$ cat src/rtl/muldiv_seq_unit.sv
// Sequential RV32M/RV64M multiply/divide unit: shift-add multiplier, restoring divider.
// Optional build macro MULDIV_FAST_MUL_EN selects a two-cycle full-width multiplier.
module muldiv_seq_unit #(
    parameter int XLEN  = 32,
    parameter int TAG_W = 5
) (
    input  logic             CLK,
    input  logic             RESET,
    input  logic             FLUSH,
    input  logic             IN_VALID,
    output logic             IN_READY,
    input  logic [2:0]       OP,
    input  logic [XLEN-1:0]  DATA1,
    input  logic [XLEN-1:0]  DATA2,
    input  logic [TAG_W-1:0] IN_TAG,
    output logic             OUT_VALID,
    input  logic             OUT_READY,
    output logic [XLEN-1:0]  RESULT,
    output logic [TAG_W-1:0] OUT_TAG,
    output logic             BUSY
);

    localparam int CNT_W = $clog2(XLEN);

    typedef enum logic [1:0] {IDLE, CALC, DONE} state_t;

    state_t            state;
    logic [2:0]        op_q;
    logic [XLEN-1:0]   mag_a;
    logic [XLEN-1:0]   mag_b;
    logic              res_neg;
    logic [TAG_W-1:0]  tag_q;
    logic [CNT_W-1:0]  cnt;
    logic [2*XLEN-1:0] acc;
    logic              out_valid_q;
    logic [XLEN-1:0]   result_q;
    logic [TAG_W-1:0]  out_tag_q;

    logic              sgn_a, sgn_b, a_neg, b_neg, neg_in;
    logic [XLEN-1:0]   a_mag, b_mag, early_res;
    logic              div0, ovf;
    logic [XLEN:0]     div_trial, div_diff;
    logic              div_ge;
    logic [2*XLEN-1:0] acc_step, prod, prod_s;
    logic [XLEN-1:0]   quo, rem, final_res;
`ifndef MULDIV_FAST_MUL_EN
    logic [XLEN:0]     mul_sum;
`endif

    assign IN_READY  = (state == IDLE) && !RESET;
    assign BUSY      = (state != IDLE);
    assign OUT_VALID = out_valid_q;
    assign RESULT    = result_q;
    assign OUT_TAG   = out_tag_q;

    // Operand decode at accept: magnitudes, result sign and divide early-outs.
    always_comb begin
        sgn_a     = (OP == 3'b001) || (OP == 3'b010) || (OP == 3'b100) || (OP == 3'b110);
        sgn_b     = (OP == 3'b001) || (OP == 3'b100) || (OP == 3'b110);
        a_neg     = sgn_a && DATA1[XLEN-1];
        b_neg     = sgn_b && DATA2[XLEN-1];
        a_mag     = a_neg ? -DATA1 : DATA1;
        b_mag     = b_neg ? -DATA2 : DATA2;
        neg_in    = (OP == 3'b110) ? a_neg : (a_neg ^ b_neg);
        div0      = OP[2] && (DATA2 == '0);
        ovf       = OP[2] && !OP[0] && (DATA1 == {1'b1, {(XLEN-1){1'b0}}}) && (DATA2 == '1);
        early_res = '0;
        if (div0)
            early_res = OP[1] ? DATA1 : '1;
        else if (!OP[1])
            early_res = DATA1;
    end

    // One iteration step; acc holds {product_hi, multiplier} or {remainder, dividend/quotient}.
    always_comb begin
        div_trial = {acc[2*XLEN-1:XLEN], acc[XLEN-1]};
        div_diff  = div_trial - {1'b0, mag_b};
        div_ge    = (div_trial >= {1'b0, mag_b});
`ifdef MULDIV_FAST_MUL_EN
        if (op_q[2])
            acc_step = {div_ge ? div_diff[XLEN-1:0] : div_trial[XLEN-1:0], acc[XLEN-2:0], div_ge};
        else
            acc_step = (2*XLEN)'(mag_a) * (2*XLEN)'(mag_b);
        prod = acc;
`else
        mul_sum = {1'b0, acc[2*XLEN-1:XLEN]} + (acc[0] ? {1'b0, mag_a} : '0);
        if (op_q[2])
            acc_step = {div_ge ? div_diff[XLEN-1:0] : div_trial[XLEN-1:0], acc[XLEN-2:0], div_ge};
        else
            acc_step = {mul_sum, acc[XLEN-1:1]};
        prod = acc_step;
`endif
        prod_s = res_neg ? -prod : prod;
        quo    = acc_step[XLEN-1:0];
        rem    = acc_step[2*XLEN-1:XLEN];
        if (op_q[2])
            final_res = op_q[1] ? (res_neg ? -rem : rem) : (res_neg ? -quo : quo);
        else
            final_res = (op_q[1:0] == 2'b00) ? prod_s[XLEN-1:0] : prod_s[2*XLEN-1:XLEN];
    end

    always_ff @(posedge CLK or posedge RESET) begin
        if (RESET) begin
            state       <= IDLE;
            op_q        <= '0;
            mag_a       <= '0;
            mag_b       <= '0;
            res_neg     <= 1'b0;
            tag_q       <= '0;
            cnt         <= '0;
            acc         <= '0;
            out_valid_q <= 1'b0;
            result_q    <= '0;
            out_tag_q   <= '0;
        end else if (FLUSH) begin
            state       <= IDLE;
            out_valid_q <= 1'b0;
        end else begin
            case (state)
                IDLE: begin
                    if (IN_VALID) begin
                        op_q    <= OP;
                        mag_a   <= a_mag;
                        mag_b   <= b_mag;
                        res_neg <= neg_in;
                        tag_q   <= IN_TAG;
                        if (div0 || ovf) begin
                            state     <= DONE;
                            result_q  <= early_res;
                            out_tag_q <= IN_TAG;
                        end else begin
                            state <= CALC;
                            acc   <= OP[2] ? {{XLEN{1'b0}}, a_mag} : {{XLEN{1'b0}}, b_mag};
`ifdef MULDIV_FAST_MUL_EN
                            cnt   <= OP[2] ? CNT_W'(XLEN-1) : CNT_W'(1);
`else
                            cnt   <= CNT_W'(XLEN-1);
`endif
                        end
                    end
                end
                CALC: begin
                    acc <= acc_step;
                    cnt <= cnt - 1'b1;
                    if (cnt == '0) begin
                        state       <= DONE;
                        out_valid_q <= 1'b1;
                        result_q    <= final_res;
                        out_tag_q   <= tag_q;
                    end
                end
                DONE: begin
                    // Early-out enters DONE with OUT_VALID low; it rises one edge later.
                    if (out_valid_q && OUT_READY) begin
                        state       <= IDLE;
                        out_valid_q <= 1'b0;
                    end else begin
                        out_valid_q <= 1'b1;
                    end
                end
                default: state <= IDLE;
            endcase
        end
    end

endmodule

$ cat config.mk
export PLATFORM = asap7
export DESIGN_NAME = muldiv_seq_unit
export DESIGN_NICKNAME = d
export VERILOG_FILES = /design/src/rtl/muldiv_seq_unit.sv
export SDC_FILE = /design/constraint.sdc
export NUM_CORES = 1
export LEC_CHECK = 0
export ABC_AREA = 1
export BUFFER_PORTS_ARGS = -buffer_cell BUFx2_ASAP7_75t_R
export CELL_PAD_IN_SITES_DETAIL_PLACEMENT = 1
export CELL_PAD_IN_SITES_GLOBAL_PLACEMENT = 1
export CORE_MARGIN = 0.5
export CORE_UTILIZATION = 45
export CORNER = TC
export DETAILED_ROUTE_END_ITERATION = 12
export PLACE_DENSITY_LB_ADDON = 0.1
export SLEW_MARGIN = 20
export SYNTH_ARGS = -nofsm -noshare
export SYNTH_HDL_FRONTEND = slang
export SYNTH_SLANG_ARGS = --single-unit
export TNS_END_PERCENT = 30
$ cat constraint.sdc
# times in ps, capacitances in fF
create_clock -name CLK -period 1017 [get_ports CLK]
set_input_delay 101.7 -clock CLK [delete_from_list [all_inputs] [get_ports CLK]]
set_output_delay 101.7 -clock CLK [all_outputs]
set_load 5 [all_outputs]
After elaboration in Yosys (flattened, before gate mapping)
Index checks and enable logic that the tools add are counted.

Flip-flop bits (word level): 182. Bits of input ports: 77. Output and inout bits: 40. Word-level logic and storage cells: 105.

Add/subtract/negate cells: 8. Magnitude comparators: 1. Eq/ne operators: 15. Multiplexer cells: 40. Bitwise operators: 2. Reductions and logical operators: 28.

Operators with widths (number): 32-bit 2-to-1 mux (16); 64-bit 2-to-1 mux (4); 32-bit negation (4); 64-bit case mux with 2 select lines (1); 32-bit == test (second input constant) (2); 64-bit negation (1); 32-bit case mux with 2 select lines (1); 32-bit by 32-bit adder with 33-bit output (1); 33-bit by 32-bit greater-or-equal comparator with 1-bit output (1); 32-bit zero test (1); 32-bit subtractor (1); 5-bit 2-to-1 mux (5); 5-bit case mux with 2 select lines (2); 2-bit 2-to-1 mux (5); 3-bit != test (second input constant) (3); 1-bit logical AND (8); 3-bit == test (second input constant) (2); 1-bit logical OR (6); 2-bit != test (second input constant) (3); 2-bit case mux with 3 select lines (1); 3-bit AND reduction (2); 5-bit zero test (1); 5-bit AND reduction (1); 5-bit by 1-bit subtractor with 5-bit output (second input constant) (1); other kinds (15) (21).

Depth between registers and ports, before layout
Gate-level depths: netlist of the first run.

Depth in word-level cells: 10. Gate-level depth with buffers: 26. Mapped depth without buffers: 25.

Worst setup path after synthesis of the first run
No wires, ideal clock.

Path kind: input to output. Start point: in RESET. End point: out IN_READY. Arrival: 789.4 ps. Required time: 915.3 ps. Setup slack: 125.9 ps. Stages on the path: 2. Path buffers: 0. Cells stage by stage: INVx1 > AND3x1.

Word-level cells in the longest chain between the ends: 2.

RTL lines: start, declared (line 8) `input logic RESET,`; 1-bit zero test (no source line); 1-bit logical AND (line 50) `assign IN_READY = (state == IDLE) && !RESET;`; end, declared (line 11) `output logic IN_READY,`.

No other way between the ends.

Worst setup path in the final report of the first run
Start point: reg acc[36]. End point: reg result_q[30], in the netlist RESULT[30].

Word-level cells in the longest chain between the ends: 9. Elaborated cells between the ends (all ways): 16. Classes of those cells: add/sub (5); order compare (1); mux (10).

RTL lines: start, declared (line 34) `logic [2*XLEN-1:0] acc;`; start signal, assigned (line 133) `acc <= OP[2] ? {{XLEN{1'b0}}, a_mag} : {{XLEN{1'b0}}, b_mag};`; start signal, assigned (line 143) `acc <= acc_step;`; 32-bit subtractor or 33-bit by 32-bit greater-or-equal comparator with 1-bit output (tied branches) (line 77, 78); 32-bit 2-to-1 mux (line 88) `acc_step = {div_ge ? div_diff[XLEN-1:0] : div_trial[XLEN-1:0], acc[XLEN-2:0], div_ge};`; 64-bit 2-to-1 mux (*) (line 87) `if (op_q[2])`; 64-bit negation or 32-bit negation (tied branches) (line 93, 97); 64-bit 2-to-1 mux or 32-bit 2-to-1 mux (tied branches) (line 93, 97); 32-bit 2-to-1 mux (on tied branches) (line 99, 97); 32-bit 2-to-1 mux (*) (line 96) `if (op_q[2])`; 32-bit 2-to-1 mux (*) (line 145) `if (cnt == '0) begin`; 32-bit case mux with 2 select lines (*) (line 119) `case (state)`; end signal, assigned (line 129) `result_q <= early_res;`; end signal, assigned (line 148) `result_q <= final_res;`; end, declared (line 36) `logic [XLEN-1:0] result_q;`.

Every way passes the cells marked *; elsewhere a longest branch is shown, timed or not. The select of a mux whose other input is x is not followed. A chain may end at the register's enable or synchronous reset.

==> results summary, run 1 <==
The area of the placeable core came out at 778 um^2. The highest clock rate came out at 1300 MHz. The maximum number of pins on one net before global-route repair came out at 141.

The aggregate routed wire length came out at 12000 um. The worst register-to-register path begins at acc[36]$_DFFE_PP0P_. The detail route stage leaves a number of antenna-violating nets equal to 0.

In this run the worst setup path begins at acc[36]$_DFFE_PP0P_. Setup repair after global routing left no endpoint under its margin. The die covers 843 um^2. The routed via count is 29600. The synthesized instance count came out at 3162.

The slack of the worst reg-to-reg path is 246 ps. The port buffer count is 116. The actual slew at the worst max-slew pin came out at 277 ps. STA classifies the critical path endpoint as a flop. The detailed placer's ending HPWL came out at 9850 um.

The number of setup violations in the final report came out at 0. The biggest area contributor in the post-synthesis netlist is DFFASRHQNx1_ASAP7_75t_R. Power spread over the standard cell area amounts to 9580 mW/mm^2. The final worst-path setup slack is 246 ps. The share of the clock period used by the worst path came out at 75.8%. The worst-case clock buffer depth came out at 2. The critical path startpoint category is a flop. The highest fanout seen on the critical path is 25. The die is 29.0 um tall. The data arrival time of the critical path came out at 838 ps.

Leaving out fill and tap cells, the most frequent cells in the layout are NAND2x1_ASAP7_75t_R (416), INVx1_ASAP7_75t_R (406), NOR2x1_ASAP7_75t_R (379), AOI21x1_ASAP7_75t_R (292), OAI21x1_ASAP7_75t_R (287). In this run, synthesis produced a sequential element count of 182. The global-route wire length before repair is 17000 um.

The H-tree depth is 4. The number of rows created at floorplan came out at 103. The number of hold violations in the final report was 0. The total number of yosys warnings is 1. The netlist uses 44 different library cells.

Counting cells, the worst reg-to-reg path comes to 22. For the final database, setup skew stands at 16.2 ps. The classification of the worst setup path is flop to flop. In the post-synthesis netlist, the biggest area contributors are DFFASRHQNx1_ASAP7_75t_R (20%), NAND2x1_ASAP7_75t_R (10%), AOI21x1_ASAP7_75t_R (9.6%).

The flip-flop cell with the highest count after synthesis is DFFASRHQNx1_ASAP7_75t_R. The floorplan step set the die width to 29.0 um. The per-cell via count in the routed design came out at 8.15. The total count of max-transition violations in the final report came to 0. The post-cts sizing count came out at 0. The initial utilization of the core area, before any placement, comes to 45.5%.

The number of iterations in the first detailed-routing pass came out at 5. The area taken by flip-flops and latches is 69.0 um^2. In the final layout, the multi-input gates occupy 255 um^2. The net count of the finished layout is 3445.

The library cell used most frequently in the layout, excluding fill and tap cells, is NAND2x1_ASAP7_75t_R. The worst-case headroom to the max-slew limit came out at 13.3%. The share of the yosys chip area belonging to registers came out at 19.5%. The count of routing violations after the opening detailed-route iteration is 529. The via count of the first global-routing pass is 26200. Across the VDD grid, the largest voltage drop is 0.00321 V. The endpoint identified for the worst register-to-register timing path is RESULT[30]$_DFFE_PP0P_.

The aggregate global-route resource usage is 17.2%. The setup TNS after final layout is 0 ps. The number of clock sinks is 182.

The worst hold path class is primary input to async pin. The number of maximum-capacitance violations came out at 0. TritonCTS created 17 clock buffers. The worst setup slack before clock tree synthesis is 221 ps. The layout has 5696 filler cells. The flow ran to the end, and the final reports show no timing, DRC or antenna violations.

After synthesis the cells add up to 354 um^2. In the routed design, unresolved DRC markers number 0. Global routing finished with a remaining overflow of 0. The number of primary I/O pins came out at 117. Once the clock tree was built, the setup fixing pass inserted 0 buffers. In this run the static leakage power is 278 nW.

The clock-pin transition on the worst setup and hold timing paths came out at 18 ps. The share of Yosys cell area claimed by the top area cell type came out at 19.5%. The final critical delay including setup and external delays is 771 ps. The CTS tree is built.

The mean area per synthesized cell is 0.112 um^2. The share of async-settable or async-resettable flops after synthesis is 100%. The root buffer cell chosen for the clock tree is BUFx8_ASAP7_75t_R. The ratio of cells with drive above 1 in the final layout came out at 21.5%. The count of hold buffers inserted by post-cts repair is 0. The end of the critical path is RESULT[30]$_DFFE_PP0P_. The routability congestion estimate is 0.629.

The endpoint required time on the critical path came out at 1085 ps. Dividing the detail-routed wire length by the instance count gives 3.31 um. The post-synthesis to final-layout area growth is 7.30%. The antenna diode instance count is 0. Clock latency on the worst-skew pair, taken at its later pin, is 93 ps.
[cells in the mapped netlist, types with 15 or more instances]
cell type and n:
AND3x1_ASAP7_75t_R 66, NAND2x2_ASAP7_75t_R 20, AOI21x1_ASAP7_75t_R 292, OA21x2_ASAP7_75t_R 112
AO21x1_ASAP7_75t_R 265, AO22x1_ASAP7_75t_R 29, NAND3x1_ASAP7_75t_R 39, OR3x1_ASAP7_75t_R 42
OAI21x1_ASAP7_75t_R 287, NAND2x1_ASAP7_75t_R 416, BUFx2_ASAP7_75t_R 116, DFFASRHQNx1_ASAP7_75t_R 182
MAJx2_ASAP7_75t_R 20, XOR2x2_ASAP7_75t_R 161, NOR2x1_ASAP7_75t_R 379, OR2x2_ASAP7_75t_R 15
INVx1_ASAP7_75t_R 411, AND2x2_ASAP7_75t_R 137, XNOR2x2_ASAP7_75t_R 36
[per-stage QoR]
| stage | utilization (%) | instances | hold slack, ps | power [mW] | instance area, um^2 |
|---|---|---|---|---|---|
| 4_1_cts | 48.6 | 3633 | 28.4 | 3.59 | 378 |
| 2_1_floorplan | - | 3343 | 56.4 | 2.93 | 362 |
| 3_3_place_gp | 47.5 | 3601 | 61.1 | 3.31 | 369 |
| 3_5_place_dp | 47.5 | 3601 | 60.8 | 3.35 | 369 |
| 5_1_grt | 48.8 | 3637 | 31.2 | 3.74 | 380 |
| 6_report | 48.8 | 3637 | 34.7 | 3.64 | 380 |
[flip-flops by register name, summed over array words and instances, names as in the netlist]
| name | cells |
|---|---|
| acc | 64 |
| RESULT | 32 |
| mag_a | 32 |
| mag_b | 32 |
| OUT_TAG | 5 |
| cnt | 5 |
| tag_q | 5 |
| op_q | 3 |
| state | 2 |
| OUT_VALID | 1 |
| res_neg | 1 |
[worst min-delay path by stage]
stage / end / depth (start not counted) / slack, ps / start
finish: mag_b[9]$_DFFE_PP0P_ / 2 / 35 / RESET
global placement: RESULT[12]$_DFFE_PP0P_ / 1 / 61 / RESULT[12]$_DFFE_PP0P_
global route: tag_q[4]$_DFFE_PP0P_ / 2 / 31 / IN_TAG[4]
detailed placement: RESULT[12]$_DFFE_PP0P_ / 1 / 61 / RESULT[12]$_DFFE_PP0P_
floorplan: RESULT[12]$_DFFE_PP0P_ / 1 / 56 / RESULT[12]$_DFFE_PP0P_
CTS: tag_q[3]$_DFFE_PP0P_ / 2 / 28 / IN_TAG[3]
[kinds of logic (layout without fill, tap and decap cells)]
family          count (synthesis)  count (layout)  synth area share (%)
buf+inv                       565             601                  8.46
xor+xnor                      199             199                  9.03
fa+ha+maj                      22              22                 0.857
flops                         182             182                  19.5
compound gates               1025            1025                  31.5
other cells                     1             182                0.0124
simple gates                 1168            1168                  30.7
[layout make-up]
cell class | instances | share of cell area (%)
multi-input cells | 2414 | 67.1
flip-flops and latches | 182 | 18.2
inverters | 424 | 4.97
repair buffers | 145 | 3.30
tie cells | 182 | 2.10
well taps | 258 | 1.98
clock buffers | 17 | 1.40
clock inverters | 15 | 0.945
[worst max-delay path, cell delays in order, from the launching register on]
cell and delay, ps:
DFFASRHQNx1_ASAP7_75t_R 93, INVx1_ASAP7_75t_R 55, NAND2x1_ASAP7_75t_R 25, AOI21x1_ASAP7_75t_R 21, AO21x1_ASAP7_75t_R 28, INVx1_ASAP7_75t_R 13
OAI21x1_ASAP7_75t_R 10, AOI21x1_ASAP7_75t_R 16, OAI21x1_ASAP7_75t_R 91, BUFx6f_ASAP7_75t_R 61, OAI21x1_ASAP7_75t_R 22, INVx1_ASAP7_75t_R 22
OAI21x1_ASAP7_75t_R 15, NAND2x1_ASAP7_75t_R 50, NOR2x1_ASAP7_75t_R 41, NAND2x1_ASAP7_75t_R 23, OAI21x1_ASAP7_75t_R 30, NAND2x2_ASAP7_75t_R 36
NOR2x1_ASAP7_75t_R 19, AOI21x1_ASAP7_75t_R 14, AO21x1_ASAP7_75t_R 25, NAND2x1_ASAP7_75t_R 11, AOI21x1_ASAP7_75t_R 14
[power by group]
part | switching, mW | internal (mW)
registers | 0.120 | 0.342
logic | 1.86 | 1.08
clock network | 0.115 | 0.123
total | 2.09 | 1.54
[per-layer routing]
metal / vias up / part of all wire (%) / global-route usage, % / wire [um]
M1: 10500 / - / - / -
M2: 17200 / 38 / 39.9 / 4520
M3: 1808 / 51 / 36.8 / 6160
M4: 169 / 9.0 / 3.37 / 1080
M5: 4 / 2.3 / 3.14 / 272
M6: 0 / 0.058 / 0.0907 / 7
M7: - / 0 / 0 / 0
No activity file was read; power rests on OpenSTA's default activity.
==> run 2: changes to the inputs <==
--- a/config.mk
+++ b/config.mk
@@ -5,7 +5,7 @@
 export SDC_FILE = /design/constraint.sdc
 export NUM_CORES = 1
 export LEC_CHECK = 0
-export ABC_AREA = 1
+export ABC_AREA = 0
 export BUFFER_PORTS_ARGS = -buffer_cell BUFx2_ASAP7_75t_R
 export CELL_PAD_IN_SITES_DETAIL_PLACEMENT = 1
 export CELL_PAD_IN_SITES_GLOBAL_PLACEMENT = 1
==> constraint.sdc (replaced) <==
# times in ps, capacitances in fF
create_clock -name CLK -period 730 [get_ports CLK]
set_input_delay 73 -clock CLK [delete_from_list [all_inputs] [get_ports CLK]]
set_output_delay 73 -clock CLK [all_outputs]
set_load 5 [all_outputs]
==> results summary, run 2 <==
The classification of the worst setup path is flop to flop. The die extent in y is 28.2 um. Detailed routing placed a total of 983 um of wire on M4.

The aggregate routed wire length came out at 10900 um. The share of async-settable or async-resettable flops after synthesis is 100%. The number of rows created at floorplan is 100.

For the pin with the worst max-slew slack, the measured transition is 222 ps. The core region is 732 um^2. The number of primary I/O pins is 117.

The first global-routing pass estimated 15700 um of wire. Timing analysis after detailed placement gives a worst setup slack of 5.89 ps. Setup repair after global routing left no endpoint under its margin.

For this run, the post-layout net count is 3062. TritonCTS built the clock tree. The distinct cell type count of the synthesized netlist came out at 40. The worst setup skew after layout came out at 10.6 ps.

The number of non-filler instances in the completed layout is 3247. The total count of max-transition violations in the final report is 0. The starting density of the core is 45.5%. The die covers 795 um^2.

The count of unresolved DRC violations after routing is 0. In this run the clock root is driven by a BUFx8_ASAP7_75t_R. The share of the clock period used by the worst path came out at 101%. The final worst-path setup slack is -4.62 ps.

In this run, placement finished with an instance count of 3211. The endpoint required time on the critical path came out at 796 ps. The biggest area contributor in the post-synthesis netlist is DFFASRHQNx1_ASAP7_75t_R. The checks that failed: negative setup slack. The number of antenna diodes in the final layout is 0.

The worst setup path is launched from a flop. Yosys attributes the largest share of cell area to DFFASRHQNx1_ASAP7_75t_R (21%), XNOR2x2_ASAP7_75t_R (9.5%), AO21x1_ASAP7_75t_R (5.9%). The M2 routed wirelength after detailed routing came out at 4130 um.

The run finished, with violations left. The number of flip-flops under the largest register name came out at 64. In the post-synthesis netlist, the cell with the most instances is AO21x1_ASAP7_75t_R. The number of setup buffers added after CTS came out at 0. The worst hold path belongs to the class primary input to flop. After detailed routing, the average wire length per cell comes to 3.37 um. The number of maximum-capacitance violations came out at 0. The data arrival time of the critical path is 800 ps. The routability congestion estimate is 0.634. The share of Yosys cell area claimed by the top area cell type is 20.7%. The number of hold violations in the final report is 0. The total of flip-flops plus latches after synthesis came out at 182. Counting I/O delays and the setup requirement, the final critical path takes 735 ps. The total number of yosys warnings came out at 1. The number of iterations in the first detailed-routing pass is 4. Cells with a size suffix above 1 make up 44.2% of the layout. The later pin in the worst-skew pair is clocked with a latency of 87 ps. The most common cell after layout, fill and taps aside is AO21x1_ASAP7_75t_R. The aggregate global-route resource usage came out at 16.2%. The highest fanout seen on the critical path came out at 48. The total power after layout came out at 3.35 mW. The global-route congestion overflow total is 0. The number of setup violations in the final report is 1. Buffers inserted during clock tree synthesis total 17. The first routing iteration left 774 violations. The worst-case headroom to the max-slew limit came out at 30.6%. Entering global routing, the biggest net connects 138 pins.

After synthesis, the most frequently instantiated cells are AO21x1_ASAP7_75t_R (225), BUFx2_ASAP7_75t_R (207), AND2x2_ASAP7_75t_R (199). The power density of the placed cells is 9110 mW/mm^2. In the layout the commonest cells are AO21x1_ASAP7_75t_R (225), AND2x2_ASAP7_75t_R (199), XNOR2x2_ASAP7_75t_R (197), NAND2x1_ASAP7_75t_R (186), OA21x2_ASAP7_75t_R (185). CTS built an H-tree with a depth of 4. Each instance of the synthesized netlist takes up on average 0.123 um^2. The via count of the first global-routing pass is 25400. The clock net in this run drives a total of 182 sinks.

The horizontal extent of the die is 28.2 um. Counting along the longest clock path gives a buffer depth of 2. The total standard cell area after synthesis came out at 333 um^2. The port buffer count came out at 116. Using the TritonRoute via totals, the vias-per-cell ratio works out to 8.90. The highest clock rate is 1360 MHz. The layout has 5109 filler cells.

The share of the Yosys chip area taken by registers is 20.7%. The amount of wire on M3 after detailed routing is 5630 um. The kind of end point of the critical path is a flop.

The count of nets left with antenna violations once routing finished came out at 0. Synthesis produced a netlist whose cell count is 2707. The clock-pin transition on the worst setup and hold timing paths is 19 ps. Compared with the post-synthesis result, the final layout area differs by 10.4%.

The analysis attributes to cell leakage a power of 296 nW. The register with the most flip-flops is acc. The detailed placer's ending HPWL came out at 8690 um. In the synthesized netlist the dominant register cell turns out to be DFFASRHQNx1_ASAP7_75t_R. The worst ir drop on vdd is 0.00358 V. The routed layout has 28900 vias.
run 2: cell types whose count changed in the layout (fill, tap and decap cells not counted), moves of 55 or more:
cell and change:
XOR2x2_ASAP7_75t_R -100, OR3x1_ASAP7_75t_R +55, AND2x2_ASAP7_75t_R +62, OR2x2_ASAP7_75t_R +79, AOI21x1_ASAP7_75t_R -197, OA21x2_ASAP7_75t_R +73, OA211x2_ASAP7_75t_R +116, NAND2x1_ASAP7_75t_R -230
OAI21x1_ASAP7_75t_R -247, BUFx3_ASAP7_75t_R +125, NOR2x1_ASAP7_75t_R -294, XNOR2x2_ASAP7_75t_R +161, INVx1_ASAP7_75t_R -246
run 2: repair_timing:
action	CTS	global route
hold endpoints to repair	3	0
resized for setup	0	1
hold buffers	2	0
setup endpoints to repair	0	1
run 2: worst max-delay path: stages, from the launching register on:
cell and delay, ps:
DFFASRHQNx1_ASAP7_75t_R 74, BUFx3_ASAP7_75t_R 30, BUFx10_ASAP7_75t_R 27, BUFx6f_ASAP7_75t_R 56, OR2x2_ASAP7_75t_R 39, XNOR2x2_ASAP7_75t_R 31
NAND2x1_ASAP7_75t_R 13, OR3x1_ASAP7_75t_R 35, OR3x1_ASAP7_75t_R 32, OA211x2_ASAP7_75t_R 40, OA31x2_ASAP7_75t_R 29, XNOR2x2_ASAP7_75t_R 32
AO221x1_ASAP7_75t_R 36, AND4x1_ASAP7_75t_R 39, AND4x1_ASAP7_75t_R 39, OR4x1_ASAP7_75t_R 20, OA211x2_ASAP7_75t_R 26, OA31x2_ASAP7_75t_R 29
OA22x2_ASAP7_75t_R 22
run 2: cell type report:
type / count / area (um^2) / area share (%)
timing repair buffer: 287 / 25.7 / 6.99
sequential: 182 / 69.0 / 18.8
tap: 251 / 7.32 / 1.99
clock inverter: 15 / 3.48 / 0.949
tie: 182 / 7.96 / 2.17
inverter: 162 / 7.16 / 1.95
clock buffer: 17 / 5.31 / 1.45
multi-input combinational: 2151 / 241 / 65.7
run 2: layer usage:
metal,global-route usage (%),vias up,share of wire (%)
M7,0,-,0
M6,0,0,0.0091
M5,2.45,3,1.8
M4,3.20,141,9.0
M3,34.7,1825,51
M2,37.9,16900,38
M1,-,10100,-
run 2: cell families (layout without fill, tap and decap cells):
family                   after synthesis  after routing  share of synthesized area (%)
other                                  1            182                         0.0131
AND/OR/NAND/NOR                      940            940                           26.0
flip-flops                           182            182                           20.7
AO/OA/AOI/OAI                        892            892                           31.6
XOR/XNOR                             258            258                           12.4
adder cells (fa/ha/maj)               61             61                           2.45
buffers and inverters                373            481                           6.77
run 2: path summary, 6_finish.rpt:
kind / to / cells after the start / slack [ps] / start
worst max-delay path: RESULT[31]$_DFFE_PP0P_ / 18 / -5 / acc[0]$_DFFE_PP0P_
worst min-delay path: tag_q[0]$_DFFE_PP0P_ / 2 / 8 / IN_TAG[0]
worst max register to register: RESULT[31]$_DFFE_PP0P_ / 18 / -5 / acc[0]$_DFFE_PP0P_
worst min register to register: RESULT[8]$_DFFE_PP0P_ / 1 / 57 / RESULT[8]$_DFFE_PP0P_
max in group asynchronous: mag_a[8]$_DFFE_PP0P_ / 6 / 460 / RESET
min in group asynchronous: state[1]$_DFFE_PP0P_ / 3 / 19 / RESET
run 2: stage by stage:
step                hold WS, ps  cell area, um^2  utilization (%)  TNS [ps]
floorplan                  54.8              341                -     -3.17
global placement           57.4              357             48.8         0
detailed placement         57.6              357             48.8         0
CTS                        1.14              366             50.1         0
global route               2.23              367             50.2         0
finish                     8.50              367             50.2     -4.62
run 2: where the power goes:
group | total (mW) | leakage, nW | switching (mW) | internal [mW]
Combinational | 2.44 | 252 | 1.26 | 1.18
Clock | 0.337 | 11.1 | 0.164 | 0.173
Sequential | 0.569 | 32.4 | 0.140 | 0.429
==> run 3: changes to the inputs <==
--- a/config.mk
+++ b/config.mk
@@ -10,7 +10,7 @@
 export CELL_PAD_IN_SITES_DETAIL_PLACEMENT = 1
 export CELL_PAD_IN_SITES_GLOBAL_PLACEMENT = 1
 export CORE_MARGIN = 0.5
-export CORE_UTILIZATION = 45
+export CORE_UTILIZATION = 40
 export CORNER = TC
 export DETAILED_ROUTE_END_ITERATION = 12
 export PLACE_DENSITY_LB_ADDON = 0.1
==> constraint.sdc (replaced) <==
# times in ps, capacitances in fF
create_clock -name CLK -period 730 [get_ports CLK]
set_input_delay 146 -clock CLK [delete_from_list [all_inputs] [get_ports CLK]]
set_output_delay 146 -clock CLK [all_outputs]
set_load 5 [all_outputs]
==> results summary, run 3 (synthesis results as in run 2) <==
The flow ran to the end, and the final reports show no timing, DRC or antenna violations. The post-cts sizing count came out at 0. The number of clock sinks came out at 182.

The number of setup violations in the final report is 0. The antenna diode instance count came out at 0. Of the cells placed in the final design, the portion with a size suffix greater than 1 is 44.7%. The final worst-path setup slack is 9.94 ps. The number of setup buffers added after CTS is 0. Summing all non-filler instances in the final layout gives an area of 370 um^2. After floorplanning, the core was divided into 106 placement rows. The critical path is of the flop to flop type.

The count of hold buffers inserted by post-cts repair came out at 0. The aggregate routed wire length came out at 11300 um. The total power after layout is 3.35 mW. The largest delay contributor family on the critical path is simple AND/OR/NAND/NOR gates.

The via count of the first global-routing pass came out at 25400. In this run the worst setup path begins at acc[0]$_DFFE_PP0P_. Ranked by flip-flop count, first place goes to acc. The count of routing violations after the opening detailed-route iteration is 812. The top cell types in the final layout, fill and taps aside, are AO21x1_ASAP7_75t_R (223), AND2x2_ASAP7_75t_R (198), XNOR2x2_ASAP7_75t_R (197), NAND2x1_ASAP7_75t_R (187), OA21x2_ASAP7_75t_R (185). The actual slew at the worst max-slew pin came out at 243 ps. The number of buffers and inverters on the critical path is 3.

The number of maximum-capacitance violations came out at 0. After global routing the overflow that remains totals 0. The stage delay of the slowest cell on the critical path is 76 ps. On the final layout, the worst hold slack is 56.1 ps. The logic depth of the worst setup path including buffers came out at 18. The worst register-to-register path has a depth of 18. After detailed routing, the average wire length per cell comes to 3.45 um. The clock-pin transition on the worst setup and hold timing paths came out at 17 ps. The core region is 824 um^2. The slack of the worst reg-to-reg path is 10 ps. The worst hold path class is flop to flop. Dividing total power by cell area gives a power density of 9060 mW/mm^2. The global-route wire length before repair came out at 16200 um. STA classifies the critical path startpoint as a flop. TritonCTS built the clock tree. The largest individual stage delay along the critical path comes from the cell DFFASRHQNx1_ASAP7_75t_R.

The net count of the finished layout is 3088. The endpoint required time on the critical path came out at 797 ps. Between clock sinks in the finished design, the worst skew comes to 10.1 ps. The die covers 891 um^2. The final critical delay including setup and external delays came out at 720 ps. The aggregate global-route resource usage came out at 15.0%. The post-synthesis to final-layout area growth came out at 11.2%. The count of unresolved DRC violations after routing is 0.

For this configuration, the core starts out at a cell density of 40.4%. The total count of max-transition violations in the final report is 0. The worst ir drop on vdd is 0.00297 V.

The endpoint identified for the worst register-to-register timing path is RESULT[31]$_DFFE_PP0P_. Setup repair after global routing could not meet its margin everywhere. The placed cell area is 361 um^2. The static leakage power came out at 300 nW. The highest clock rate is 1390 MHz. The number of hold violations in the final report came to 0. OpenSTA, run right after detailed placement, puts the worst setup slack at -35.3 ps. The worst-case headroom to the max-slew limit is 24.2%. The number of primary I/O pins is 117.

The data arrival time of the critical path came out at 787 ps. The startpoint of the worst-slack reg-to-reg timing path is acc[0]$_DFFE_PP0P_. After layout, the worst path uses 98.6% of the clock period. The library cell used most frequently in the layout, excluding fill and tap cells, is AO21x1_ASAP7_75t_R. The die extent in y came out at 29.8 um. In this run the horizontal extent of the chip is 29.8 um.

Entering global routing, the biggest net connects 100 pins. The H-tree depth came out at 4. The register with the most flip-flops in the layout has 64 of them.

The congestion estimate from routability-driven global placement came to 0.617. The port buffer count came out at 116. TritonCTS created 17 clock buffers. At the later pin of the worst-skew pair, clock insertion delay measures 87 ps. Traced cell by cell, the critical path runs through BUFx6f > BUFx6f > BUFx6f > OR2x2 > XNOR2x2 > NAND2x1 > OR3x1 > OR3x1 > OA211x2 > OA31x2 > XNOR2x2 > AO221x1 > AND4x1 > AND4x1 > OR4x1 > OA211x2 > OA31x2 > OA22x2. The setup TNS after final layout is 0 ps. The number of iterations in the first detailed-routing pass is 4. The routed via count came out at 29100. The number of nets with antenna violations after detailed routing is 0. The most critical setup path has its endpoint at RESULT[31]$_DFFE_PP0P_. The wire-length estimate of the detail-placed layout is 9010 um. The longest clock path from root to sink contains 2 buffers.

The tree is rooted in a BUFx8_ASAP7_75t_R. By instance count, the cell type seen most on the critical path is BUFx6f_ASAP7_75t_R. Using the TritonRoute via totals, the vias-per-cell ratio works out to 8.86. Along the worst path, the maximum fanout reaches 34. STA classifies the critical path endpoint as a flop.
==> run 3: cell types whose count changed in the layout (fill, tap and decap cells not counted), moves of 2 or more <==
| cell | previous run | this run |
|---|---|---|
| BUFx8_ASAP7_75t_R | 1 | 3 |
| AO21x1_ASAP7_75t_R | 225 | 223 |
| BUFx3_ASAP7_75t_R | 145 | 162 |
| BUFx6f_ASAP7_75t_R | 17 | 32 |
| BUFx24_ASAP7_75t_R | 2 | 0 |
| INVx8_ASAP7_75t_R | 2 | 0 |
| BUFx2_ASAP7_75t_R | 118 | 116 |
| CKINVDCx5p33_ASAP7_75t_R | 2 | 4 |
| AO21x2_ASAP7_75t_R | 0 | 2 |
==> run 3: routing by layer <==
metal	GRT usage, %	wire length (um)
M2	36.1	4510
M3	32.0	5740
M4	2.20	888
M5	2.36	199
M6	0	0
M7	0	0
==> run 3: final cells by class <==
cell class	count	area, um^2
sequential	182	69.0
fill	5485	454
clock inverter	12	3.02
tie	182	7.96
clock buffer	20	5.86
inverter	162	7.16
tap	266	7.76
multi-input combinational	2151	241
timing repair buffer	313	27.9
==> run 3: worst min path at each step <==
stage | start | endpoint | slack, ps | depth (start not counted)
after floorplan | RESULT[8]$_DFFE_PP0P_ | RESULT[8]$_DFFE_PP0P_ | 55 | 1
after global placement | RESULT[12]$_DFFE_PP0P_ | RESULT[12]$_DFFE_PP0P_ | 57 | 1
after detailed placement | RESULT[12]$_DFFE_PP0P_ | RESULT[12]$_DFFE_PP0P_ | 57 | 1
after CTS | RESULT[12]$_DFFE_PP0P_ | RESULT[12]$_DFFE_PP0P_ | 57 | 1
after global routing | RESULT[9]$_DFFE_PP0P_ | RESULT[9]$_DFFE_PP0P_ | 58 | 1
final | RESULT[12]$_DFFE_PP0P_ | RESULT[12]$_DFFE_PP0P_ | 56 | 1
==> run 3: worst register-to-register path: cells and delay by family, from the launching register on <==
kind	cells	stage delay, ps
buffers and inverters	3	143
AO/OA/AOI/OAI	6	186
XOR/XNOR	2	63
AND/OR/NAND/NOR	7	234
flip-flops	1	76
==> run 3: power by group <==
part	internal (mW)	total, mW	switching [mW]
Clock	0.183	0.338	0.156
Combinational	1.18	2.45	1.26
Sequential	0.430	0.568	0.138
==> run 3: metrics by stage <==
stage	instances	util, %
final	3288	44.9
after global routing	3288	44.9
after CTS	3286	44.9
after detailed placement	3254	43.8
after global placement	3254	43.8
after floorplan	2888	-
